## src/rtl/prog_loader_if.sv

```systemverilog
// rtl/prog_loader_if.sv - byte receive stream and instruction memory write bus
interface prog_loader_if;
  logic [7:0]  rx_data;
  logic        rx_valid;
  logic        rx_ready;
  logic        imem_wen;
  logic [15:0] imem_addr;
  logic [15:0] imem_data;

  modport master (
    output rx_data, rx_valid,
    input  rx_ready, imem_wen, imem_addr, imem_data
  );

  modport slave (
    input  rx_data, rx_valid,
    output rx_ready, imem_wen, imem_addr, imem_data
  );
endinterface

```

## src/rtl/prog_loader.sv

```systemverilog
// rtl/prog_loader.sv - framed byte-stream boot loader writing 16-bit words to instruction memory
module prog_loader #(
  parameter int MAX_WORDS = 256,
  parameter int TIMEOUT   = 50000
) (
  input  logic         clk,
  input  logic         rst,
  input  logic         start,
  prog_loader_if.slave bus,
  output logic         cpu_rst,
  output logic         busy,
  output logic         done,
  output logic         err,
  output logic [1:0]   err_code,
  output logic [15:0]  words_loaded
);

  localparam int TW = $clog2(TIMEOUT + 1);

  typedef enum logic [3:0] {
    S_IDLE, S_LEN_HI, S_LEN_LO, S_DAT_HI, S_DAT_LO, S_WRITE, S_CHK, S_DONE, S_ERR
  } state_t;

  state_t        state_q, state_d;
  logic          rx_ready_q, rx_ready_d;
  logic          imem_wen_q, imem_wen_d;
  logic [15:0]   imem_addr_q, imem_addr_d;
  logic [15:0]   imem_data_q, imem_data_d;
  logic          cpu_rst_q, cpu_rst_d;
  logic          busy_q, busy_d;
  logic          done_q, done_d;
  logic          err_q, err_d;
  logic [1:0]    err_code_q, err_code_d;
  logic [15:0]   words_q, words_d;
  logic [7:0]    len_hi_q, len_hi_d;
  logic [15:0]   len_q, len_d;
  logic [15:0]   idx_q, idx_d;
  logic [7:0]    hi_q, hi_d;
  logic [7:0]    sum_q, sum_d;
  logic [TW-1:0] tmo_q, tmo_d;

  logic          accept;
  logic          receiving;
  logic          fail;
  logic [1:0]    fail_code;
  logic [7:0]    chk_sum;
  logic [15:0]   frame_len;
  logic [15:0]   idx_inc;

  // rx_ready_q is only ever high in a receiving state, so this is the transfer condition
  assign accept    = bus.rx_valid & rx_ready_q;
  assign receiving = state_q inside {S_LEN_HI, S_LEN_LO, S_DAT_HI, S_DAT_LO, S_CHK};
  assign chk_sum   = sum_q + bus.rx_data;
  assign frame_len = {len_hi_q, bus.rx_data};
  assign idx_inc   = idx_q + 16'd1;

  always_comb begin
    state_d     = state_q;
    imem_wen_d  = 1'b0;
    imem_addr_d = imem_addr_q;
    imem_data_d = imem_data_q;
    cpu_rst_d   = cpu_rst_q;
    busy_d      = busy_q;
    done_d      = done_q;
    err_d       = err_q;
    err_code_d  = err_code_q;
    words_d     = words_q;
    len_hi_d    = len_hi_q;
    len_d       = len_q;
    idx_d       = idx_q;
    hi_d        = hi_q;
    sum_d       = sum_q;
    tmo_d       = tmo_q;
    fail        = 1'b0;
    fail_code   = 2'd0;

    case (state_q)
      S_IDLE, S_DONE, S_ERR: begin
        if (start) begin
          state_d    = S_LEN_HI;
          done_d     = 1'b0;
          err_d      = 1'b0;
          err_code_d = 2'd0;
          words_d    = 16'd0;
          sum_d      = 8'd0;
          idx_d      = 16'd0;
          tmo_d      = '0;
          cpu_rst_d  = 1'b1;
          busy_d     = 1'b1;
        end
      end
      S_LEN_HI: if (accept) begin
        len_hi_d = bus.rx_data;
        state_d  = S_LEN_LO;
      end
      S_LEN_LO: if (accept) begin
        len_d = frame_len;
        if ({1'b0, frame_len} > 17'(MAX_WORDS)) begin
          fail      = 1'b1;
          fail_code = 2'd1;
        end else if (frame_len == 16'd0) begin
          state_d = S_CHK;
        end else begin
          state_d = S_DAT_HI;
        end
      end
      S_DAT_HI: if (accept) begin
        hi_d    = bus.rx_data;
        state_d = S_DAT_LO;
      end
      S_DAT_LO: if (accept) begin
        imem_wen_d  = 1'b1;
        imem_addr_d = idx_q << 1;
        imem_data_d = {hi_q, bus.rx_data};
        state_d     = S_WRITE;
      end
      S_WRITE: begin
        idx_d   = idx_inc;
        words_d = words_q + 16'd1;
        state_d = (idx_inc == len_q) ? S_CHK : S_DAT_HI;
      end
      S_CHK: if (accept) begin
        if (chk_sum == 8'd0) begin
          state_d   = S_DONE;
          done_d    = 1'b1;
          busy_d    = 1'b0;
          cpu_rst_d = 1'b0;
        end else begin
          fail      = 1'b1;
          fail_code = 2'd2;
        end
      end
      default: state_d = S_IDLE;
    endcase

    // Running checksum and idle watchdog shared by every receiving state
    if (receiving) begin
      if (accept) begin
        sum_d = chk_sum;
        tmo_d = '0;
      end else if (tmo_q == TW'(TIMEOUT - 1)) begin
        fail      = 1'b1;
        fail_code = 2'd3;
      end else begin
        tmo_d = tmo_q + 1'b1;
      end
    end

    if (fail) begin
      state_d    = S_ERR;
      err_d      = 1'b1;
      err_code_d = fail_code;
      busy_d     = 1'b0;
      cpu_rst_d  = 1'b1;
    end

    rx_ready_d = state_d inside {S_LEN_HI, S_LEN_LO, S_DAT_HI, S_DAT_LO, S_CHK};
  end

  always_ff @(posedge clk or posedge rst) begin
    if (rst) begin
      state_q     <= S_IDLE;
      rx_ready_q  <= 1'b0;
      imem_wen_q  <= 1'b0;
      imem_addr_q <= 16'd0;
      imem_data_q <= 16'd0;
      cpu_rst_q   <= 1'b1;
      busy_q      <= 1'b0;
      done_q      <= 1'b0;
      err_q       <= 1'b0;
      err_code_q  <= 2'd0;
      words_q     <= 16'd0;
      len_hi_q    <= 8'd0;
      len_q       <= 16'd0;
      idx_q       <= 16'd0;
      hi_q        <= 8'd0;
      sum_q       <= 8'd0;
      tmo_q       <= '0;
    end else begin
      state_q     <= state_d;
      rx_ready_q  <= rx_ready_d;
      imem_wen_q  <= imem_wen_d;
      imem_addr_q <= imem_addr_d;
      imem_data_q <= imem_data_d;
      cpu_rst_q   <= cpu_rst_d;
      busy_q      <= busy_d;
      done_q      <= done_d;
      err_q       <= err_d;
      err_code_q  <= err_code_d;
      words_q     <= words_d;
      len_hi_q    <= len_hi_d;
      len_q       <= len_d;
      idx_q       <= idx_d;
      hi_q        <= hi_d;
      sum_q       <= sum_d;
      tmo_q       <= tmo_d;
    end
  end

  assign bus.rx_ready  = rx_ready_q;
  assign bus.imem_wen  = imem_wen_q;
  assign bus.imem_addr = imem_addr_q;
  assign bus.imem_data = imem_data_q;
  assign cpu_rst       = cpu_rst_q;
  assign busy          = busy_q;
  assign done          = done_q;
  assign err           = err_q;
  assign err_code      = err_code_q;
  assign words_loaded  = words_q;

endmodule

```

## src/flat_wrapper.sv

```systemverilog
// flat-port wrapper written by rule: the top's interface ports become plain ports
module prog_loader_flat 
#(
  parameter int MAX_WORDS = 256,
  parameter int TIMEOUT   = 50000
)
  (clk, rst, start, cpu_rst, busy, done, err, err_code, words_loaded, bus_rx_data, bus_rx_valid, bus_rx_ready, bus_imem_wen, bus_imem_addr, bus_imem_data);
  prog_loader_if bus_i ();
  input  logic clk;
  input  logic rst;
  input  logic start;
  output logic cpu_rst;
  output logic busy;
  output logic done;
  output logic err;
  output logic [1:0] err_code;
  output logic [15:0] words_loaded;
  input wire logic [$bits(bus_i.rx_data)-1:0] bus_rx_data;
  input wire logic [$bits(bus_i.rx_valid)-1:0] bus_rx_valid;
  output wire logic [$bits(bus_i.rx_ready)-1:0] bus_rx_ready;
  output wire logic [$bits(bus_i.imem_wen)-1:0] bus_imem_wen;
  output wire logic [$bits(bus_i.imem_addr)-1:0] bus_imem_addr;
  output wire logic [$bits(bus_i.imem_data)-1:0] bus_imem_data;
  assign bus_i.rx_data = bus_rx_data;
  assign bus_i.rx_valid = bus_rx_valid;
  assign bus_rx_ready = bus_i.rx_ready;
  assign bus_imem_wen = bus_i.imem_wen;
  assign bus_imem_addr = bus_i.imem_addr;
  assign bus_imem_data = bus_i.imem_data;
  prog_loader #(.MAX_WORDS(MAX_WORDS), .TIMEOUT(TIMEOUT)) u_core (.clk(clk), .rst(rst), .start(start), .bus(bus_i), .cpu_rst(cpu_rst), .busy(busy), .done(done), .err(err), .err_code(err_code), .words_loaded(words_loaded));
endmodule
```

## config.mk

```make
export PLATFORM = ihp-sg13g2
export DESIGN_NAME = prog_loader_flat
export DESIGN_NICKNAME = d
export VERILOG_FILES = /design/src/rtl/prog_loader_if.sv /design/src/rtl/prog_loader.sv /design/src/flat_wrapper.sv
export SDC_FILE = /design/constraint.sdc
export NUM_CORES = 1
export LEC_CHECK = 0
export BUFFER_PORTS_ARGS = -buffer_cell sg13g2_buf_2
export CORE_MARGIN = 35
export CORE_UTILIZATION = 45
export CTS_BUF_LIST = sg13g2_buf_8
export DETAILED_ROUTE_END_ITERATION = 6
export PLACE_DENSITY = 0.73
export SYNTH_ARGS = -nofsm -noshare
export SYNTH_HDL_FRONTEND = slang
export SYNTH_SLANG_ARGS = --single-unit
```

## constraint.sdc

```tcl
create_clock -name clk -period 3.64 [get_ports clk]
set_clock_uncertainty 0.05 [all_clocks]
set_input_delay 0.364 -clock clk [delete_from_list [all_inputs] [get_ports clk]]
set_output_delay 0.364 -clock clk [all_outputs]
set_load 0.02 [all_outputs]
```

## ihp-sg13g2_excerpts/config.mk

```make
# Some lines of ihp-sg13g2/config.mk
# A value set with ?= is a default, which the design's own settings replace.
export DONT_USE_CELLS += \
sg13g2_lgcp_1 \
sg13g2_sighold \
sg13g2_slgcp_1 \
sg13g2_dfrbp_2
export MIN_ROUTING_LAYER    ?= Metal2
export MAX_ROUTING_LAYER    ?= Metal5
```

## ihp-sg13g2_excerpts/tech.lef

```lef
# Some lines of ihp-sg13g2/lef/sg13g2_tech.lef
LAYER Metal1
  TYPE ROUTING ;
  DIRECTION HORIZONTAL ;
  PITCH 0.42 ;
  WIDTH 0.16 ;
END Metal1
LAYER Metal2
  TYPE ROUTING ;
  DIRECTION VERTICAL ;
  PITCH 0.48 ;
  WIDTH 0.20 ;
END Metal2
LAYER Metal3
  TYPE ROUTING ;
  DIRECTION HORIZONTAL ;
  PITCH 0.42 ;
  WIDTH 0.20 ;
END Metal3
LAYER Metal4
  TYPE ROUTING ;
  DIRECTION VERTICAL ;
  PITCH 0.48 ;
  WIDTH 0.20 ;
END Metal4
LAYER Metal5
  TYPE ROUTING ;
  DIRECTION HORIZONTAL ;
  PITCH 0.42 ;
  WIDTH 0.20 ;
END Metal5
# Some lines of ihp-sg13g2/lef/sg13g2_stdcell.lef
SITE CoreSite
  CLASS CORE ;
  SIZE 0.48 BY 3.78 ;
END CoreSite
```

## ihp-sg13g2_excerpts/setRC.tcl

```tcl
# Some lines of ihp-sg13g2/setRC.tcl
# Resistance in kohm and capacitance in pF, per um of wire. Final timing uses extracted values instead.
set_layer_rc -layer Metal2 -resistance 2.53519E-03 -capacitance 1.69121E-04
set_layer_rc -layer Metal3 -resistance 1.54329E-03 -capacitance 1.82832E-04
set_layer_rc -layer Metal4 -resistance 6.31424E-04 -capacitance 1.66454E-04
set_layer_rc -layer Metal5 -resistance 6.84051E-04 -capacitance 8.57431E-05
set_wire_rc -signal -resistance 2.07259E-03 -capacitance 1.73072E-04
set_wire_rc -clock -resistance 2.48603E-03 -capacitance 1.44812E-04
```

## ihp-sg13g2_excerpts/cells.lib

```liberty
/* Excerpt of the cell library that the flow read, with its values unchanged. It holds, for a
   selection of cell families, the type with the most total area after synthesis of run 1. Some
   cells of the worst setup path after layout of run 1 are included. Delay tables are given for some
   arcs of that path, cut to the rows and columns near its slews and loads. Where several tables fit
   an arc's edges, the slowest sets its delay; tables that set no delay on this path are left out.
   Other cells, attributes and tables are omitted. */
/* ihp-sg13g2/lib/sg13g2_stdcell_typ_1p20V_25C.lib */
library (sg13g2_stdcell_typ_1p20V_25C) {
  delay_model : table_lookup;
  capacitive_load_unit (1,pf);
  leakage_power_unit : "1pW";
  time_unit : "1ns";
  voltage_unit : "1V";
  nom_temperature : 25;
  nom_voltage : 1.2;
  operating_conditions (sg13g2_stdcell_typ_1p20V_25C) {
    process : 1;
    temperature : 25;
    voltage : 1.2;
  }
  lu_table_template (TIMING_DELAY_7x7ds1) {
    variable_1 : input_net_transition;
    variable_2 : total_output_net_capacitance;
  }
  cell (sg13g2_a21oi_1) {
    area : 9.072;
    pin (Y) {
      direction : "output";
      function : "!((A1*A2)+B1)";
      max_capacitance : 0.3;
      timing () {
        related_pin : "A2";
        timing_sense : negative_unate;
        timing_type : combinational;
        cell_rise (TIMING_DELAY_7x7ds1) {
          index_1 ("0.0186, 0.0966");
          index_2 ("0.001, 0.0234");
          values ( \
            "0.0549455, 0.186451", \
            "0.0831245, 0.219637" \
          );
        }
      }
    }
    pin (A1) {
      direction : "input";
      capacitance : 0.00301392;
    }
    pin (A2) {
      direction : "input";
      capacitance : 0.00304949;
    }
    pin (B1) {
      direction : "input";
      capacitance : 0.00287829;
    }
  }
  cell (sg13g2_dfrbpq_1) {
    area : 48.9888;
    cell_leakage_power : 510.516;
    pin (Q) {
      direction : "output";
      function : "IQ";
      max_capacitance : 0.3;
      timing () {
        related_pin : "CLK";
        timing_sense : non_unate;
        timing_type : rising_edge;
        cell_rise (TIMING_DELAY_7x7ds1) {
          index_1 ("0.0186, 0.0966");
          index_2 ("0.0234, 0.039");
          values ( \
            "0.221556, 0.264872", \
            "0.259702, 0.303134" \
          );
        }
      }
    }
    pin (CLK) {
      direction : "input";
      capacitance : 0.00276968;
    }
    pin (D) {
      direction : "input";
      capacitance : 0.00141962;
    }
    pin (RESET_B) {
      direction : "input";
      capacitance : 0.00508666;
    }
    ff (IQ,IQN) {
      clear : "RESET_B'";
      clocked_on : "CLK";
      next_state : "D";
    }
  }
  cell (sg13g2_mux2_1) {
    area : 18.144;
    cell_leakage_power : 246.339;
    pin (X) {
      direction : "output";
      function : "(!S*A0)+(S*A1)";
      max_capacitance : 0.3;
      timing () {
        related_pin : "S";
        timing_sense : positive_unate;
        timing_type : combinational;
        when : "(!A0 * A1)";
        cell_rise (TIMING_DELAY_7x7ds1) {
          index_1 ("0.0966, 0.174, 0.3294");
          index_2 ("0.001, 0.0234");
          values ( \
            "0.113414, 0.183284", \
            "0.136715, 0.207691", \
            "0.171314, 0.244714" \
          );
        }
      }
    }
    pin (A0) {
      direction : "input";
      capacitance : 0.00278055;
    }
    pin (A1) {
      direction : "input";
      capacitance : 0.00288461;
    }
    pin (S) {
      direction : "input";
      capacitance : 0.00505031;
    }
  }
  cell (sg13g2_nand4_1) {
    area : 10.8864;
    pin (Y) {
      direction : "output";
      function : "!(A*B*C*D)";
      max_capacitance : 0.3;
      timing () {
        related_pin : "C";
        timing_sense : negative_unate;
        timing_type : combinational;
        cell_fall (TIMING_DELAY_7x7ds1) {
          index_1 ("0.0966, 0.174");
          index_2 ("0.039, 0.0648");
          values ( \
            "0.410026, 0.612881", \
            "0.436788, 0.639716" \
          );
        }
      }
    }
    pin (A) {
      direction : "input";
      capacitance : 0.00287103;
    }
    pin (B) {
      direction : "input";
      capacitance : 0.00301034;
    }
    pin (C) {
      direction : "input";
      capacitance : 0.00302907;
    }
    pin (D) {
      direction : "input";
      capacitance : 0.00299934;
    }
  }
  cell (sg13g2_nor4_2) {
    area : 21.7728;
    pin (Y) {
      direction : "output";
      function : "!(A+B+C+D)";
      max_capacitance : 0.6;
      timing () {
        related_pin : "A";
        timing_sense : negative_unate;
        timing_type : combinational;
        cell_rise (TIMING_DELAY_7x7ds1) {
          index_1 ("0.3294, 0.6408");
          index_2 ("0.001, 0.0468");
          values ( \
            "0.175937, 0.465974", \
            "0.202236, 0.523651" \
          );
        }
      }
    }
    pin (A) {
      direction : "input";
      capacitance : 0.00575888;
    }
    pin (B) {
      direction : "input";
      capacitance : 0.00571716;
    }
    pin (C) {
      direction : "input";
      capacitance : 0.00567206;
    }
    pin (D) {
      direction : "input";
      capacitance : 0.00553397;
    }
  }
  cell (sg13g2_o21ai_1) {
    area : 9.072;
    cell_leakage_power : 126.64;
    pin (Y) {
      direction : "output";
      function : "!((A1+A2)*B1)";
      max_capacitance : 0.3;
      timing () {
        related_pin : "A2";
        timing_sense : negative_unate;
        timing_type : combinational;
        cell_rise (TIMING_DELAY_7x7ds1) {
          index_1 ("0.0186, 0.0966, 0.174");
          index_2 ("0.001, 0.0234");
          values ( \
            "0.0584838, 0.216364", \
            "0.0878974, 0.251992", \
            "0.108542, 0.286795" \
          );
        }
      }
    }
    pin (A1) {
      direction : "input";
      capacitance : 0.00337155;
    }
    pin (A2) {
      direction : "input";
      capacitance : 0.0033406;
    }
    pin (B1) {
      direction : "input";
      capacitance : 0.00320963;
    }
  }
}
```

# Word-level counts from Yosys, hierarchy flattened
# Index checks and enable logic that the tools add are counted.
totals:
  regBits: 131
  out_inout_bits: 56
  input_bits: 12
  word_cells: 120
classes:
  reduce_logical: 19
  add_sub_neg: 4
  eq_ne: 21
  n_bitwise: 1
  n_lt_le_gt_ge: 1
  n_mux: 57
ops:
  columns: ["cell", "count"]
  rows:
  - ["2-to-1 mux 16 bit", 6]
  - ["one-hot mux 16 bit (2 select lines)", 2]
  - ["adder 16 x 1 -> 16 bit, second input constant", 3]
  - ["2-to-1 mux 4 bit", 9]
  - ["2-to-1 mux 8 bit", 4]
  - ["one-hot mux 4 bit (7 select lines)", 1]
  - ["== test 4 x 3 -> 1 bit, second input constant", 6]
  - ["2-to-1 mux 1 bit", 20]
  - ["2-to-1 mux 2 bit", 9]
  - ["== test 16 bit", 1]
  - ["== test 16 bit, second input constant", 1]
  - ["== test 4 x 2 -> 1 bit, second input constant", 4]
  - ["> comparator 16 x 9 -> 1 bit, second input constant", 1]
  - ["logical NOT 16 bit", 1]
  - ["AND reduction 2 bit", 6]
  - ["nonzero test 5 bit", 2]
  - ["adder 8 bit", 1]
  - ["== test 4 x 1 -> 1 bit, second input constant", 2]
  - ["logical NOT 8 bit", 1]
  - ["AND reduction 4 bit", 2]
  - ["nonzero test 2 bit", 4]
  - ["2-to-1 mux 3 bit", 2]
  - ["!= test 3 x 2 -> 1 bit, second input constant", 2]
  - ["one-hot mux 1 bit (2 select lines)", 3]
  - ["9 further kinds", 10]

# Depth between registers and ports, before layout
# Gate-level depths: netlist of run 1.
logic_depth:
  word_depth: 11
  mapped_depth: 12
  mapped_depth_nobuf: 9

# Worst setup path after synthesis of run 1
# OpenSTA, ideal clock, no wires.
synth_timing:
  path_kind: "input to register"
  startpoint: "input bus_rx_data[2]"
  endpoint: "register u_core.state_q[3]"
  slack_ns: 1.830
  arrival_time_ns: 1.641
  required_ns: 3.471
  setup_ns: 0.119
  path_stages: 11
  path_buffers: 2
  cell_sequence: "buf_2 > nor2_1 > o21ai_1 > o21ai_1 > a21oi_1 > o21ai_1 > xnor2_1 > nor3_1 > o21ai_1 > buf_2 > or2_1"
synth_between:
  elab_chain_cells: 9
  elab_cells_between_ends: 17
  cone_classes: "add/sub (1); order compare (1); mux (14); reduce/logical (1)"
synth_rtl:
  columns: ["element", "line", "text"]
  rows:
  - ["from (decl)", "flat_wrapper.sv:18", "input wire logic [$bits(bus_i.rx_data)-1:0] bus_rx_data;"]
  - ["adder 8 bit", "prog_loader.sv:53", "assign chk_sum = sum_q + bus.rx_data;"]
  - ["logical NOT 8 bit", "prog_loader.sv:123", "if (chk_sum == 8'd0) begin"]
  - ["2-to-1 mux 1 bit", "prog_loader.sv:123", null]
  - ["2-to-1 mux 1 bit", "prog_loader.sv:122", "S_CHK: if (accept) begin"]
  - ["one-hot mux 1 bit (2 select lines)", "prog_loader.sv:77", "case (state_q)"]
  - ["2-to-1 mux 1 bit", "prog_loader.sv:141", "end else if (tmo_q == TW'(TIMEOUT - 1)) begin"]
  - ["2-to-1 mux 1 bit", "prog_loader.sv:138", "if (accept) begin"]
  - ["2-to-1 mux 1 bit", "prog_loader.sv:137", "if (receiving) begin"]
  - ["2-to-1 mux 4 bit (*)", "prog_loader.sv:149", "if (fail) begin"]
  - ["via u_core.state_d[3]", "prog_loader.sv:24", "state_t state_q, state_d;"]
  - ["to (signal assigned)", "prog_loader.sv:180", "state_q <= state_d;"]
  - ["to (decl)", "prog_loader.sv:24", null]
# The timed path passes the listed nets; every way through them passes the cells marked *.
# A chain may end at the register's enable or synchronous reset.

# Final worst setup path of run 1
layout_timing:
  startpoint: "register u_core.idx_q[2]"
  endpoint: "register u_core.rx_ready_q (netlist: u_core.bus.rx_ready)"
layout_between:
  elab_chain_cells: 7
  elab_cells_between_ends: 11
  cone_classes: "add/sub (1); eq/ne (6); mux (3); reduce/logical (1)"
layout_rtl:
  columns: ["element", "line", "text"]
  rows:
  - ["from (decl)", "prog_loader.sv:37", "logic [15:0] idx_q, idx_d;"]
  - ["from (signal assigned)", "prog_loader.sv:193", "idx_q <= idx_d;"]
  - ["adder 16 x 1 -> 16 bit (*)", "prog_loader.sv:55", "assign idx_inc = idx_q + 16'd1;"]
  - ["== test 16 bit (*)", "prog_loader.sv:120", "state_d = (idx_inc == len_q) ? S_CHK : S_DAT_HI;"]
  - ["2-to-1 mux 3 bit (*)", "prog_loader.sv:120", null]
  - ["one-hot mux 4 bit (7 select lines) (*)", "prog_loader.sv:77", null]
  - ["2-to-1 mux 4 bit (*)", "prog_loader.sv:149", null]
  - ["== test 4 x 1 -> 1 bit (tied with other cells)", "prog_loader.sv:157", "rx_ready_d = state_d inside {S_LEN_HI, S_LEN_LO, S_DAT_HI, S_DAT_LO, S_CHK};"]
  - ["nonzero test 5 bit (*)", "prog_loader.sv:157", null]
  - ["via u_core.rx_ready_d", "prog_loader.sv:25", "logic rx_ready_q, rx_ready_d;"]
  - ["to (signal assigned)", "prog_loader.sv:181", "rx_ready_q <= rx_ready_d;"]
  - ["to (decl)", "prog_loader.sv:25", null]
# Marked as above.

# Cells and area after synthesis of run 1, for the excerpt's cell types
synth_cells_by_type:
  columns: ["cell", "count", "area_um2"]
  rows:
  - ["dfrbpq_1", 131, 6417.5]
  - ["mux2_1", 65, 1179.4]
  - ["o21ai_1", 106, 961.6]
  - ["a21oi_1", 38, 344.7]
  - ["nand4_1", 10, 108.9]
  - ["nor4_2", 2, 43.5]
  - ["other types (27)", 408, 3731.8]
  - ["all cells", 760, 12787.4]

# Worst setup path after layout of run 1, arc by arc
# Extracted parasitics: loads include the wires, and delays are computed at the effective capacitance, not at the whole load.
layout_path_start:
  path_kind: "register to register"
  launch_clk_at_ns: 0.3011
layout_arcs:
  columns: ["cell", "pins", "edges", "input_wire_delay_ns", "in_slew_ns", "load_pF", "arc_delay_ns", "out_arrival_ns"]
  rows:
  - ["dfrbpq_1", "CLK -> Q", "rise -> rise", 0.0000, 0.0234, 0.0320, 0.2475, 0.5485]
  - ["nand4_1", "C -> Y", "rise -> fall", 0.0004, 0.1351, 0.0463, 0.4799, 1.0288]
  - ["nor4_2", "A -> Y", "fall -> rise", 0.0017, 0.5210, 0.0248, 0.3529, 1.3834]
  - ["mux2_1", "S -> X", "rise -> rise", 0.0002, 0.2832, 0.0054, 0.1753, 1.5589]
  - ["a221oi_1", "A2 -> Y", "rise -> fall", 0.0001, 0.0415, 0.0063, 0.0888, 1.6477]
  - ["or4_1", "A -> X", "fall -> fall", 0.0001, 0.1055, 0.0038, 0.2254, 1.8732]
  - ["or3_1", "A -> X", "fall -> fall", 0.0000, 0.0438, 0.0199, 0.2046, 2.0778]
  - ["o21ai_1", "A2 -> Y", "fall -> rise", 0.0004, 0.0875, 0.0122, 0.1661, 2.2444]
  - ["nand3_1", "B -> Y", "rise -> fall", 0.0001, 0.1789, 0.0038, 0.1169, 2.3614]
  - ["a21oi_1", "A2 -> Y", "fall -> rise", 0.0000, 0.0739, 0.0045, 0.0961, 2.4575]
layout_capture:
  arrival_time_ns: 2.4576
  required_ns: 3.7567
  slack_ns: 1.2991

==> load_flow_metrics.sql, run 1 <==
INSERT INTO impl_metrics (metric_group, metric, value, unit) VALUES
('global_route', 'antenna_found_initial', '0', ''),
('global_route', 'busiest_layer_in_global_routing', 'Metal2', ''),
('logic_synthesis', 'synth-seq-area-share', '50.2', '%'),
('cells_and_area', 'area_delta_synth_final', '12.7', '%'),
('detailed_routing', 'initialDrtViolationCount', '241', ''),
('clocking', 'clock_tree.buffer_depth', '3', ''),
('logic_synthesis', 'synth_nets', '772', ''),
('logic_synthesis', 'mappedNetlistArea', '12800', 'um2'),
('worst_setup_path', 'reg2reg_slack', '1.30', 'ns'),
('clocking', 'cts_resized', '0', ''),
('global_route', 'grt_util_metal2', '13.6', '%'),
('global_route', 'global_route_wire_length_before_repair', '37.5', 'mm'),
('status', 'run_status', 'finished with violations', ''),
('global_route', 'remaining_global_route_overflow', '0', ''),
('die', 'ports_placed_on_the_boundary', '68', ''),
('status', 'failed_checks', 'max-fanout violations', ''),
('timing', 'slew_violations', '0', ''),
('clocking', 'clk-insertion-delay-late', '0.30', 'ns'),
('die', 'dieArea', '56900', 'um2'),
('worst_setup_path', 'data_arrival_time_of_the_critical_path', '2.46', 'ns'),
('worst_hold_path', 'holdPathStages', '2', ''),
('power', 'ir_drop', '5.36', 'mV'),
('logic_synthesis', 'synthDistinctLibCells', '33', ''),
('detailed_routing', 'routed-via-count', '5603', ''),
('timing', 'slew_headroom', '63.2', '%'),
('power', 'p_seq_share', '50.9', '%'),
('power', 'clock_power_share', '27.1', '%'),
('timing', 'total_count_of_hold_check_failures_in_the_final_report', '0', ''),
('timing', 'period_minus_slack', '2.34', 'ns'),
('die', 'core-area', '27400', 'um2'),
('cells_and_area', 'stdcell_area', '14400', 'um2'),
('die', 'initial_core_utilization', '46.7', '%'),
('logic_synthesis', 'yosys-top-cells-count', 'sg13g2_dfrbpq_1 (131), sg13g2_o21ai_1 (106), sg13g2_mux2_1 (65)', ''),
('clocking', 'path_clk_slew', '0.02', 'ns'),
('detailed_routing', 'final_antenna_net_count', '0', ''),
('worst_setup_path', 'crit_path_max_fo', '7', ''),
('placed_design', 'place_congestion', '0.512', ''),
('die', 'die_height', '239', 'um'),
('clocking', 'cts.htree.levels', '5', ''),
('cells_and_area', 'antenna_cells_inserted', '0', ''),
('cells_and_area', 'drive_above_1_share', '13.7', '%'),
('logic_synthesis', 'ys_ff_latch', '131', ''),
('global_route', 'grt_use_metal4', '0', '%'),
('global_route', 'first_global_vias', '5590', ''),
('logic_synthesis', 'post-synth-top-count-cell', 'sg13g2_dfrbpq_1', ''),
('cells_and_area', 'utilization', '52.6', '%'),
('clocking', 'cts_setup_buffers', '0', ''),
('run', 'maxCapViolations', '0', ''),
('logic_synthesis', 'synth_area_per_cell', '16.8', 'um2'),
('timing', 'number_of_max_fanout_violations_in_the_final_report', '1', ''),
('logic_synthesis', 'ys_top_cells_by_area', 'sg13g2_dfrbpq_1 (50%), sg13g2_mux2_1 (9.2%), sg13g2_o21ai_1 (7.5%), sg13g2_nand2_1 (3.5%), sg13g2_buf_1 (3.1%)', ''),
('die', 'dieWidth', '239', 'um'),
('global_route', 'groute.layer.metal3.usage', '9.02', '%'),
('clocking', 'cts_buffer_count', '49', ''),
('timing', 'max_clock_freq', '427', 'MHz'),
('worst_setup_path', 'required', '3.76', 'ns'),
('logic_synthesis', 'postSynthCellCount', '760', ''),
('clocking', 'clockRootBuffer', 'sg13g2_buf_8', ''),
('cells_and_area', 'nets', '881', ''),
('power', 'power.switching', '1.34', 'mW'),
('cells_and_area', 'instances_no_fill', '870', ''),
('power', 'combPwrFrac', '22.0', '%'),
('detailed_routing', 'drt_pass1_iterations', '5', ''),
('clocking', 'tritoncts', 'done', ''),
('timing', 'setup_violations', '0', ''),
('timing', 'rsz_0062_raised_after_global_routing', 'no', ''),
('worst_setup_path', 'criticalPathCategory', 'flip-flop to flip-flop', ''),
('power', 'power.internal', '4.02', 'mW'),
('timing', 'fin_crit_sh', '64.3', '%'),
('clocking', 'clock-sinks', '131', ''),
('die', 'fp-row-count', '43', '');
per-stage QoR:
stage	setup slack (ns)	hold slack (ns)
after floorplan	0.779	0.223
after global placement	1.47	0.220
after detailed placement	1.39	0.229
after CTS	1.34	0.235
after global routing	1.10	0.239
final	1.30	0.235
cells by family after synthesis:
logic type	Yosys count	synth area share (%)
flip-flops	131	50.2
AO/OA/AOI/OAI	181	13.8
other	1	0.0568
XOR/XNOR	26	2.95
AND/OR/NAND/NOR	256	17.9
buffers and inverters	100	5.90
multiplexers	65	9.22
layout make-up:
cell class	instances	area (um2)	area share (%)
tie	1	7.26	0.0503
clock buffer	49	1160	8.02
timing repair buffer	127	1040	7.22
clock inverter	3	16.3	0.113
inverter	31	169	1.17
multi-input combinational	528	5610	38.9
sequential	131	6420	44.5
power groups by stage:
stage	sequential [mW]	clock, mW	combinational, mW
after floorplan	2.73	0	0.840
after global placement	2.74	0	1.17
after detailed placement	2.74	0	1.19
after CTS	2.73	1.47	1.20
after global routing	2.76	1.54	1.32
final	2.73	1.45	1.18
flip-flops by register name, summed over array words and instances, names as in the netlist, 2 cells and up:
register	cells
u_core.len_hi_q	8
u_core.bus.imem_data	16
u_core.state_q	4
u_core.bus.imem_addr	15
u_core.err_code	2
u_core.idx_q	16
u_core.hi_q	8
u_core.words_loaded	16
u_core.sum_q	8
u_core.tmo_q	16
u_core.len_q	16
critical path, cell delays in order (launching register included):
cell,delay [ns]
sg13g2_dfrbpq_1,0.25
sg13g2_nand4_1,0.48
sg13g2_nor4_2,0.35
sg13g2_mux2_1,0.18
sg13g2_a221oi_1,0.09
sg13g2_or4_1,0.23
sg13g2_or3_1,0.20
sg13g2_o21ai_1,0.17
sg13g2_nand3_1,0.12
sg13g2_a21oi_1,0.10
placed cells by master (no fill, tap or decap), drive strengths merged:
| master | Yosys | routed |
|---|---|---|
| nand2 | 62 | 62 |
| buf | 69 | 176 |
| or4 | 3 | 3 |
| and4 | 4 | 4 |
| a22oi | 12 | 12 |
| nand2b | 16 | 16 |
| nand3b | 6 | 6 |
| nand4 | 10 | 10 |
| nor3 | 20 | 20 |
| tielo | 1 | 1 |
| mux2 | 65 | 65 |
| nor2b | 10 | 10 |
| a221oi | 3 | 3 |
| and3 | 7 | 7 |
| nor2 | 49 | 49 |
| or2 | 8 | 8 |
| nor4 | 11 | 11 |
| and2 | 17 | 17 |
| dfrbpq | 131 | 131 |
| o21ai | 106 | 106 |
| inv | 31 | 34 |
| nand3 | 29 | 29 |
| xnor2 | 16 | 16 |
| xor2 | 10 | 10 |
| a21oi | 38 | 38 |
| or3 | 4 | 4 |
| a21o | 22 | 22 |
routing by layer:
layer | up-vias | share of wire, % | routed length [um]
Metal1 | 2944 | - | -
Metal2 | 2554 | 53 | 12800
Metal3 | 105 | 45 | 10900
Metal4 | 0 | 1.6 | 394
Metal5 | - | 0 | 0
final timing paths:
path,endpoint,from
setup / recovery,u_core.bus.rx_ready,u_core.idx_q[2]
hold / removal,u_core.bus.imem_addr[13],u_core.bus.imem_addr[13]
setup reg to reg,u_core.bus.rx_ready,u_core.idx_q[2]
hold reg to reg,u_core.bus.imem_addr[13],u_core.bus.imem_addr[13]
max in group asynchronous,u_core.bus.imem_addr[13],rst
min in group asynchronous,u_core.len_q[14],rst
Power figures use the tool's default switching activity.
==> inputs of run 2 (changes only) <==
--- a/config.mk
+++ b/config.mk
@@ -5,12 +5,13 @@
 export SDC_FILE = /design/constraint.sdc
 export NUM_CORES = 1
 export LEC_CHECK = 0
+export ABC_AREA = 1
 export BUFFER_PORTS_ARGS = -buffer_cell sg13g2_buf_2
 export CORE_MARGIN = 35
 export CORE_UTILIZATION = 45
 export CTS_BUF_LIST = sg13g2_buf_8
 export DETAILED_ROUTE_END_ITERATION = 6
-export PLACE_DENSITY = 0.73
+export PLACE_DENSITY = 0.76
 export SYNTH_ARGS = -nofsm -noshare
 export SYNTH_HDL_FRONTEND = slang
 export SYNTH_SLANG_ARGS = --single-unit
==> constraint.sdc (replaced) <==
create_clock -name clk -period 2 [get_ports clk]
set_clock_uncertainty 0.05 [all_clocks]
set_input_delay 0.2 -clock clk [delete_from_list [all_inputs] [get_ports clk]]
set_output_delay 0.2 -clock clk [all_outputs]
set_load 0.02 [all_outputs]
==> load_flow_metrics.sql, run 2 <==
INSERT INTO impl_metrics (metric_group, metric, value, unit) VALUES
('die', 'fp-row-count', '42', ''),
('logic_synthesis', 'yosysTopAreaCell', 'sg13g2_dfrbpq_1', ''),
('die', 'tap_cells', '0', ''),
('global_route', 'antenna_found_initial', '0', ''),
('logic_synthesis', 'synthDistinctLibCells', '29', ''),
('status', 'run_status', 'finished with violations', ''),
('worst_setup_path', 'crit_top_cell', 'sg13g2_buf_1', ''),
('detailed_routing', 'final_antenna_net_count', '0', ''),
('logic_synthesis', 'yosysWarningCount', '1', ''),
('placed_design', 'cell_total_after_placement', '895', ''),
('logic_synthesis', 'post-synth-top-count-cell', 'sg13g2_nand2_1', ''),
('cells_and_area', 'antenna_cells_inserted', '0', ''),
('placed_design', 'dpl.hpwl', '16.7', 'mm'),
('timing', 'slew_headroom', '87.1', '%'),
('die', 'die_height', '233', 'um'),
('clocking', 'clk-insertion-delay-late', '0.30', 'ns'),
('logic_synthesis', 'ys_ff_latch', '131', ''),
('worst_setup_path', 'worstRegToRegCells', '25', ''),
('die', 'initial_core_utilization', '46.2', '%'),
('timing', 'max_clock_freq', '436', 'MHz'),
('worst_setup_path', 'criticalPathCategory', 'flip-flop to flip-flop', ''),
('worst_setup_path', 'cpPeakStageDelay', '0.19', 'ns'),
('power', 'combPwrFrac', '21.1', '%'),
('logic_synthesis', 'synth_nets', '800', ''),
('power', 'clock_power_share', '28.3', '%'),
('worst_hold_path', 'hold_class', 'input port to flip-flop', ''),
('cells_and_area', 'area_delta_synth_final', '23.4', '%'),
('placed_design', 'postPlaceCellArea', '12800', 'um2'),
('timing', 'period_minus_slack', '2.29', 'ns'),
('global_route', 'remaining_global_route_overflow', '0', ''),
('detailed_routing', 'route.detailed.vias_per_inst', '5.69', ''),
('detailed_routing', 'post-route-drc-count', '0', ''),
('cells_and_area', 'drive_above_1_share', '18.6', '%'),
('cells_and_area', 'fillers', '1396', ''),
('clocking', 'path_clk_slew', '0.03', 'ns'),
('timing', 'max_slew.worst_pin.slew', '0.324', 'ns'),
('cells_and_area', 'utilization', '57.1', '%'),
('power', 'power.switching', '2.36', 'mW'),
('placed_design', 'place_congestion', '0.484', ''),
('die', 'dieArea', '54300', 'um2'),
('logic_synthesis', 'postSynthCellCount', '788', ''),
('worst_setup_path', 'endpoint', 'u_core.words_loaded[5]', ''),
('global_route', 'grt_util_all_layers', '5.39', '%'),
('clocking', 'cts.htree.levels', '5', ''),
('detailed_routing', 'routed-via-count', '5891', ''),
('logic_synthesis', 'post-synth-top-area-fraction', '53.7', '%'),
('detailed_routing', 'routed_wirelength', '24.2', 'mm'),
('power', 'p_seq_share', '50.7', '%'),
('worst_setup_path', 'rr_endpoint', 'u_core.words_loaded[5]', ''),
('status', 'failed_checks', 'max-fanout violations, negative setup slack', ''),
('worst_setup_path', 'timing.critical_path.to_type', 'flip-flop', ''),
('logic_synthesis', 'synth-seq-area-share', '53.7', '%'),
('power', 'ir_drop', '10.2', 'mV'),
('power', 'power.internal', '7.05', 'mW'),
('logic_synthesis', 'ys_top_cells_by_area', 'sg13g2_dfrbpq_1 (54%), sg13g2_nand2_1 (11%), sg13g2_o21ai_1 (9.6%), sg13g2_inv_1 (4.6%), sg13g2_nand3_1 (3.5%)', ''),
('timing', 'setup_violations', '6', ''),
('clocking', 'hold_buffers', '0', ''),
('worst_setup_path', 'start_kind', 'flip-flop', ''),
('timing', 'number_of_max_fanout_violations_in_the_final_report', '1', ''),
('worst_setup_path', 'worst_setup_path_startpoint', 'u_core.words_loaded[0]', ''),
('die', 'dieWidth', '233', 'um'),
('cells_and_area', 'most-common-layout-cells', 'sg13g2_nand2_1 (165), sg13g2_buf_1 (148), sg13g2_o21ai_1 (126), sg13g2_dfrbpq_1 (126), sg13g2_inv_1 (99)', ''),
('timing', 'final.setup.worst_slack', '-0.292', 'ns'),
('global_route', 'grt_max_degree', '17', ''),
('timing', 'fin_crit_sh', '115', '%'),
('logic_synthesis', 'mappedNetlistArea', '11900', 'um2'),
('cells_and_area', 'instances_no_fill', '1036', ''),
('global_route', 'global_route_wire_length_before_repair', '34.8', 'mm'),
('worst_setup_path', 'data_arrival_time_of_the_critical_path', '2.40', 'ns'),
('placed_design', 'place_ws', '-0.0229', 'ns'),
('timing', 'timing.hold.ws', '0.0646', 'ns'),
('placed_design', 'port_buffers', '66', ''),
('cells_and_area', 'nets', '1047', ''),
('worst_setup_path', 'required', '2.11', 'ns'),
('global_route', 'first_global_vias', '5616', ''),
('worst_setup_path', 'crit_path_max_fo', '3', ''),
('cells_and_area', 'stdcell_area', '14700', 'um2'),
('timing', 'rsz_0062_raised_after_global_routing', 'yes', ''),
('clocking', 'cts_buffer_count', '49', ''),
('power', 'leakagePower', '781', 'nW'),
('logic_synthesis', 'yosys_most_used_dff', 'sg13g2_dfrbpq_1', ''),
('die', 'core-area', '25800', 'um2'),
('timing', 'total_count_of_hold_check_failures_in_the_final_report', '0', ''),
('power', 'pwr_density', '638', 'nW/um2'),
('power', 'power.share.switching', '25.1', '%'),
('worst_setup_path', 'slowest_stage', 'sg13g2_dfrbpq_1', ''),
('detailed_routing', 'drt_pass1_iterations', '4', ''),
('detailed_routing', 'wl_per_cell', '23.3', 'um'),
('die', 'ports_placed_on_the_boundary', '68', ''),
('logic_synthesis', 'synth_area_per_cell', '15.2', 'um2'),
('worst_setup_path', 'r2r_start', 'u_core.words_loaded[0]', ''),
('logic_synthesis', 'yosys-top-cells-count', 'sg13g2_nand2_1 (176), sg13g2_dfrbpq_1 (131), sg13g2_o21ai_1 (126)', ''),
('run', 'maxCapViolations', '0', ''),
('cells_and_area', 'layout.cells.most_common', 'sg13g2_nand2_1', ''),
('clocking', 'clock_tree.buffer_depth', '3', ''),
('detailed_routing', 'initialDrtViolationCount', '274', ''),
('clocking', 'clockRootBuffer', 'sg13g2_buf_8', ''),
('clocking', 'tritoncts', 'done', ''),
('timing', 'slew_violations', '0', ''),
('worst_setup_path', 'reg2reg_slack', '-0.29', 'ns'),
('clocking', 'clock-sinks', '131', ''),
('worst_hold_path', 'holdPathStages', '3', '');
==> run 2: cells by family after synthesis <==
logic type	count (synthesis)	share of synthesized area (%)
and+or+nand+nor	335	22.9
AOI/OAI and AO/OA	146	11.2
buffers and inverters	137	7.14
DFF	131	53.7
xor gates and xnor gates	27	3.28
muxes	11	1.67
other	1	0.0608
==> run 2: area by class of cell <==
class                   count  area, um2  area share [%]
tie cells                   1       7.26          0.0492
flip-flops and latches    131       6430            43.6
clock inverters             3       16.3           0.111
clock buffers              49       1160            7.84
repair buffers            222       1770            12.0
multi-input cells         519       4740            32.1
inverters                 111        631            4.28
==> run 2: how the worst min path moves through the flow <==
stage,startpoint,endpoint
after floorplan,u_core.hi_q[0],u_core.hi_q[0]
after global placement,u_core.bus.imem_data[0],u_core.bus.imem_data[0]
after detailed placement,u_core.bus.imem_addr[6],u_core.bus.imem_addr[6]
after CTS,bus_rx_data[3],u_core.len_q[3]
after global routing,rst,u_core.words_loaded[12]
final,bus_rx_data[3],u_core.len_q[3]
==> run 2: per-layer routing <==
metal	track usage [%]	wire length (um)
Metal5	0	0
Metal4	0	853
Metal2	13.3	13500
Metal3	8.68	9840
==> run 2: what timing repair did <==
action,CTS,global route
setup buffers,1,91
setup endpoints to repair,1,15
pin swaps,0,29
gates resized for setup,1,27
==> run 2: power by group through the flow <==
stage | logic (mW) | clock network, mW | registers [mW]
6_report | 1.99 | 2.66 | 4.77
5_1_grt | 2.24 | 2.83 | 4.82
4_1_cts | 1.96 | 2.69 | 4.77
3_5_place_dp | 1.94 | 0 | 4.79
3_3_place_gp | 1.90 | 0 | 4.78
2_1_floorplan | 1.26 | 0 | 4.85
==> run 2: worst max-delay path, delay by kind of cell, from the launching register on <==
family                 cells  cell delay (ns)
buffers and inverters     19             1.34
AND/OR/NAND/NOR            4             0.37
flip-flops                 1             0.19
AO/OA/AOI/OAI              2             0.19
==> run 2: metrics by stage <==
stage                     total power, mW  setup TNS (ns)
after floorplan                      6.12               0
after global placement               6.68               0
after detailed placement             6.73         -0.0365
after CTS                            9.41               0
after global routing                 9.89           -2.02
final                                9.41          -0.882
==> inputs of run 3 (changes only) <==
==> constraint.sdc (replaced) <==
create_clock -name clk -period 2 [get_ports clk]
set_clock_uncertainty 0.05 [all_clocks]
set_input_delay 0.2 -clock clk [delete_from_list [all_inputs] [get_ports clk]]
set_output_delay 0.2 -clock clk [all_outputs]
set_load 0.1 [all_outputs]
==> load_flow_metrics.sql, run 3 (synthesized netlist as in run 2, its figures left out) <==
INSERT INTO impl_metrics (metric_group, metric, value, unit) VALUES
('cells_and_area', 'drive_above_1_share', '19.5', '%'),
('worst_setup_path', 'rr_endpoint', 'u_core.words_loaded[7]', ''),
('worst_setup_path', 'required', '2.11', 'ns'),
('power', 'leakagePower', '792', 'nW'),
('timing', 'max_slew.worst_pin.slew', '0.338', 'ns'),
('cells_and_area', 'stdcell_area', '14500', 'um2'),
('die', 'die_height', '233', 'um'),
('die', 'initial_core_utilization', '46.2', '%'),
('worst_hold_path', 'hold_end', 'u_core.len_q[3]', ''),
('worst_hold_path', 'hold_class', 'input port to flip-flop', ''),
('power', 'total_power', '10.1', 'mW'),
('timing', 'slew_headroom', '86.5', '%'),
('timing', 'fin_crit_sh', '110', '%'),
('timing', 'final.setup.tns', '-0.291', 'ns'),
('worst_setup_path', 'data_arrival_time_of_the_critical_path', '2.31', 'ns'),
('clocking', 'clock_tree.buffer_depth', '3', ''),
('global_route', 'antenna_found_initial', '0', ''),
('detailed_routing', 'route.detailed.vias_per_inst', '5.78', ''),
('placed_design', 'place_ws', '-0.0435', 'ns'),
('detailed_routing', 'post_route_metal2_wirelength', '12.9', 'mm'),
('detailed_routing', 'initialDrtViolationCount', '219', ''),
('die', 'dieArea', '54300', 'um2'),
('timing', 'rsz_0062_raised_after_global_routing', 'yes', ''),
('clocking', 'hold_buffers', '0', ''),
('worst_setup_path', 'start_kind', 'flip-flop', ''),
('detailed_routing', 'wl_per_cell', '23.0', 'um'),
('timing', 'slew_violations', '0', ''),
('worst_setup_path', 'worst_path_bufs_invs', '18', ''),
('worst_setup_path', 'cpPeakStageDelay', '0.18', 'ns'),
('run', 'maxCapViolations', '0', ''),
('cells_and_area', 'utilization', '56.2', '%'),
('timing', 'max_clock_freq', '455', 'MHz'),
('detailed_routing', 'metal4_length', '616', 'um'),
('cells_and_area', 'instances_no_fill', '1004', ''),
('global_route', 'grt_util_all_layers', '5.44', '%'),
('cells_and_area', 'most-common-layout-cells', 'sg13g2_nand2_1 (166), sg13g2_o21ai_1 (126), sg13g2_dfrbpq_1 (125)', ''),
('status', 'run_status', 'finished with violations', ''),
('power', 'p_seq_share', '47.4', '%'),
('worst_hold_path', 'holdPathStages', '3', ''),
('global_route', 'grt_max_degree', '17', ''),
('power', 'power.internal', '7.05', 'mW'),
('power', 'power.switching', '3.02', 'mW'),
('detailed_routing', 'drt_pass1_iterations', '4', ''),
('timing', 'number_of_max_fanout_violations_in_the_final_report', '1', ''),
('power', 'clock_power_share', '26.4', '%'),
('worst_setup_path', 'critical_path.top_delay_family', 'buffers and inverters', ''),
('clocking', 'cts_buffer_count', '49', ''),
('placed_design', 'cell_total_after_placement', '896', ''),
('worst_setup_path', 'timing.critical_path.to_type', 'flip-flop', ''),
('clocking', 'cts.htree.levels', '5', ''),
('detailed_routing', 'routed-via-count', '5803', ''),
('clocking', 'tritoncts', 'done', ''),
('die', 'dieWidth', '233', 'um'),
('cells_and_area', 'nets', '1015', ''),
('timing', 'setup_violations', '3', ''),
('cells_and_area', 'layout.cells.most_common', 'sg13g2_nand2_1', ''),
('worst_setup_path', 'crit_path_max_fo', '3', ''),
('die', 'ports_placed_on_the_boundary', '68', ''),
('power', 'ir_drop', '11.3', 'mV'),
('worst_setup_path', 'r2r_start', 'u_core.words_loaded[0]', ''),
('worst_setup_path', 'worstRegToRegCells', '26', ''),
('worst_setup_path', 'crit_top_cell', 'sg13g2_buf_1', ''),
('cells_and_area', 'antenna_cells_inserted', '0', ''),
('die', 'tap_cells', '0', ''),
('power', 'pwr_density', '694', 'nW/um2'),
('global_route', 'global_route_wire_length_before_repair', '35.1', 'mm'),
('placed_design', 'place_congestion', '0.481', ''),
('detailed_routing', 'metal3RoutedLength', '9.65', 'mm'),
('clocking', 'path_clk_slew', '0.03', 'ns'),
('timing', 'timing.hold.ws', '0.0668', 'ns'),
('global_route', 'first_global_vias', '5543', ''),
('timing', 'period_minus_slack', '2.20', 'ns'),
('detailed_routing', 'post-route-drc-count', '0', ''),
('status', 'failed_checks', 'max-fanout violations, negative setup slack', ''),
('worst_hold_path', 'hp-start', 'bus_rx_data[3]', ''),
('placed_design', 'postPlaceCellArea', '12800', 'um2'),
('clocking', 'clk-insertion-delay-late', '0.30', 'ns'),
('detailed_routing', 'routed_wirelength', '23.1', 'mm'),
('timing', 'total_count_of_hold_check_failures_in_the_final_report', '0', ''),
('placed_design', 'dpl.hpwl', '16.9', 'mm'),
('worst_setup_path', 'criticalPathCategory', 'flip-flop to flip-flop', ''),
('timing', 'final.setup.worst_slack', '-0.200', 'ns'),
('clocking', 'clockRootBuffer', 'sg13g2_buf_8', ''),
('cells_and_area', 'area_delta_synth_final', '21.5', '%'),
('die', 'core-area', '25800', 'um2'),
('clocking', 'clock-sinks', '131', ''),
('power', 'power.share.switching', '29.9', '%'),
('detailed_routing', 'final_antenna_net_count', '0', ''),
('worst_setup_path', 'reg2reg_slack', '-0.20', 'ns'),
('worst_setup_path', 'slowest_stage', 'sg13g2_dfrbpq_2', ''),
('global_route', 'remaining_global_route_overflow', '0', ''),
('placed_design', 'port_buffers', '66', ''),
('die', 'fp-row-count', '42', ''),
('power', 'combPwrFrac', '26.3', '%');
-- run 3: area by class of cell --
class,instances,area [um2]
flip-flops and latches,131,6430
fillers,1431,11300
tie cells,1,7.26
clock buffers,49,1160
inverters,111,633
repair buffers,190,1540
clock inverters,3,16.3
multi-input cells,519,4730
-- run 3: worst reg2reg max path, stage delays in order, from the launching register on --
cell	delay [ns]
sg13g2_dfrbpq_2	0.18
sg13g2_nand2_2	0.07
sg13g2_nor2_2	0.08
sg13g2_inv_2	0.04
sg13g2_nor2_2	0.08
sg13g2_inv_2	0.04
sg13g2_nor2_2	0.08
sg13g2_inv_2	0.04
sg13g2_nor2_2	0.08
sg13g2_inv_2	0.04
sg13g2_nor2_2	0.09
sg13g2_buf_1	0.08
sg13g2_buf_1	0.08
sg13g2_buf_1	0.08
sg13g2_buf_1	0.07
sg13g2_buf_1	0.07
sg13g2_buf_1	0.06
sg13g2_buf_1	0.07
sg13g2_buf_1	0.06
sg13g2_buf_1	0.07
sg13g2_buf_1	0.07
sg13g2_buf_1	0.07
sg13g2_buf_1	0.08
sg13g2_buf_1	0.09
sg13g2_buf_1	0.07
sg13g2_o21ai_1	0.06
sg13g2_o21ai_1	0.11
-- run 3: what timing repair did --
action                     CTS  global route
gates cloned                 0             0
setup endpoints to repair    1            15
pin swaps                    1            35
setup buffers                1            61
gates resized for setup      0            27
-- run 3: how the worst max path moves through the flow --
stage / endpoint / startpoint / cells past startpoint / slack [ns]
2_1_floorplan: u_core.words_loaded[15] / u_core.words_loaded[0] / 27 / -0.25
3_3_place_gp: u_core.bus.rx_ready / bus_rx_data[0] / 19 / 0.03
3_5_place_dp: u_core.bus.rx_ready / bus_rx_data[0] / 19 / -0.04
4_1_cts: u_core.words_loaded[15] / u_core.words_loaded[1] / 27 / 0.01
5_1_grt: u_core.words_loaded[7] / u_core.words_loaded[0] / 26 / -0.38
6_report: u_core.words_loaded[7] / u_core.words_loaded[0] / 26 / -0.20
-- run 3: power by group through the flow --
stage | Sequential [mW] | Clock, mW | Combinational [mW]
6_report | 4.77 | 2.65 | 2.65
3_3_place_gp | 4.78 | 0 | 2.57
4_1_cts | 4.77 | 2.67 | 2.62
2_1_floorplan | 5.49 | 0 | 1.28
3_5_place_dp | 4.79 | 0 | 2.61
5_1_grt | 4.81 | 2.80 | 2.90
-- run 3: layer usage --
| layer | vias up | share of wire [%] | global-route usage [%] |
|---|---|---|---|
| Metal1 | 3062 | - | - |
| Metal2 | 2618 | 56 | 13.7 |
| Metal3 | 123 | 42 | 8.53 |
| Metal4 | 0 | 2.7 | 0 |
| Metal5 | - | 0 | 0 |
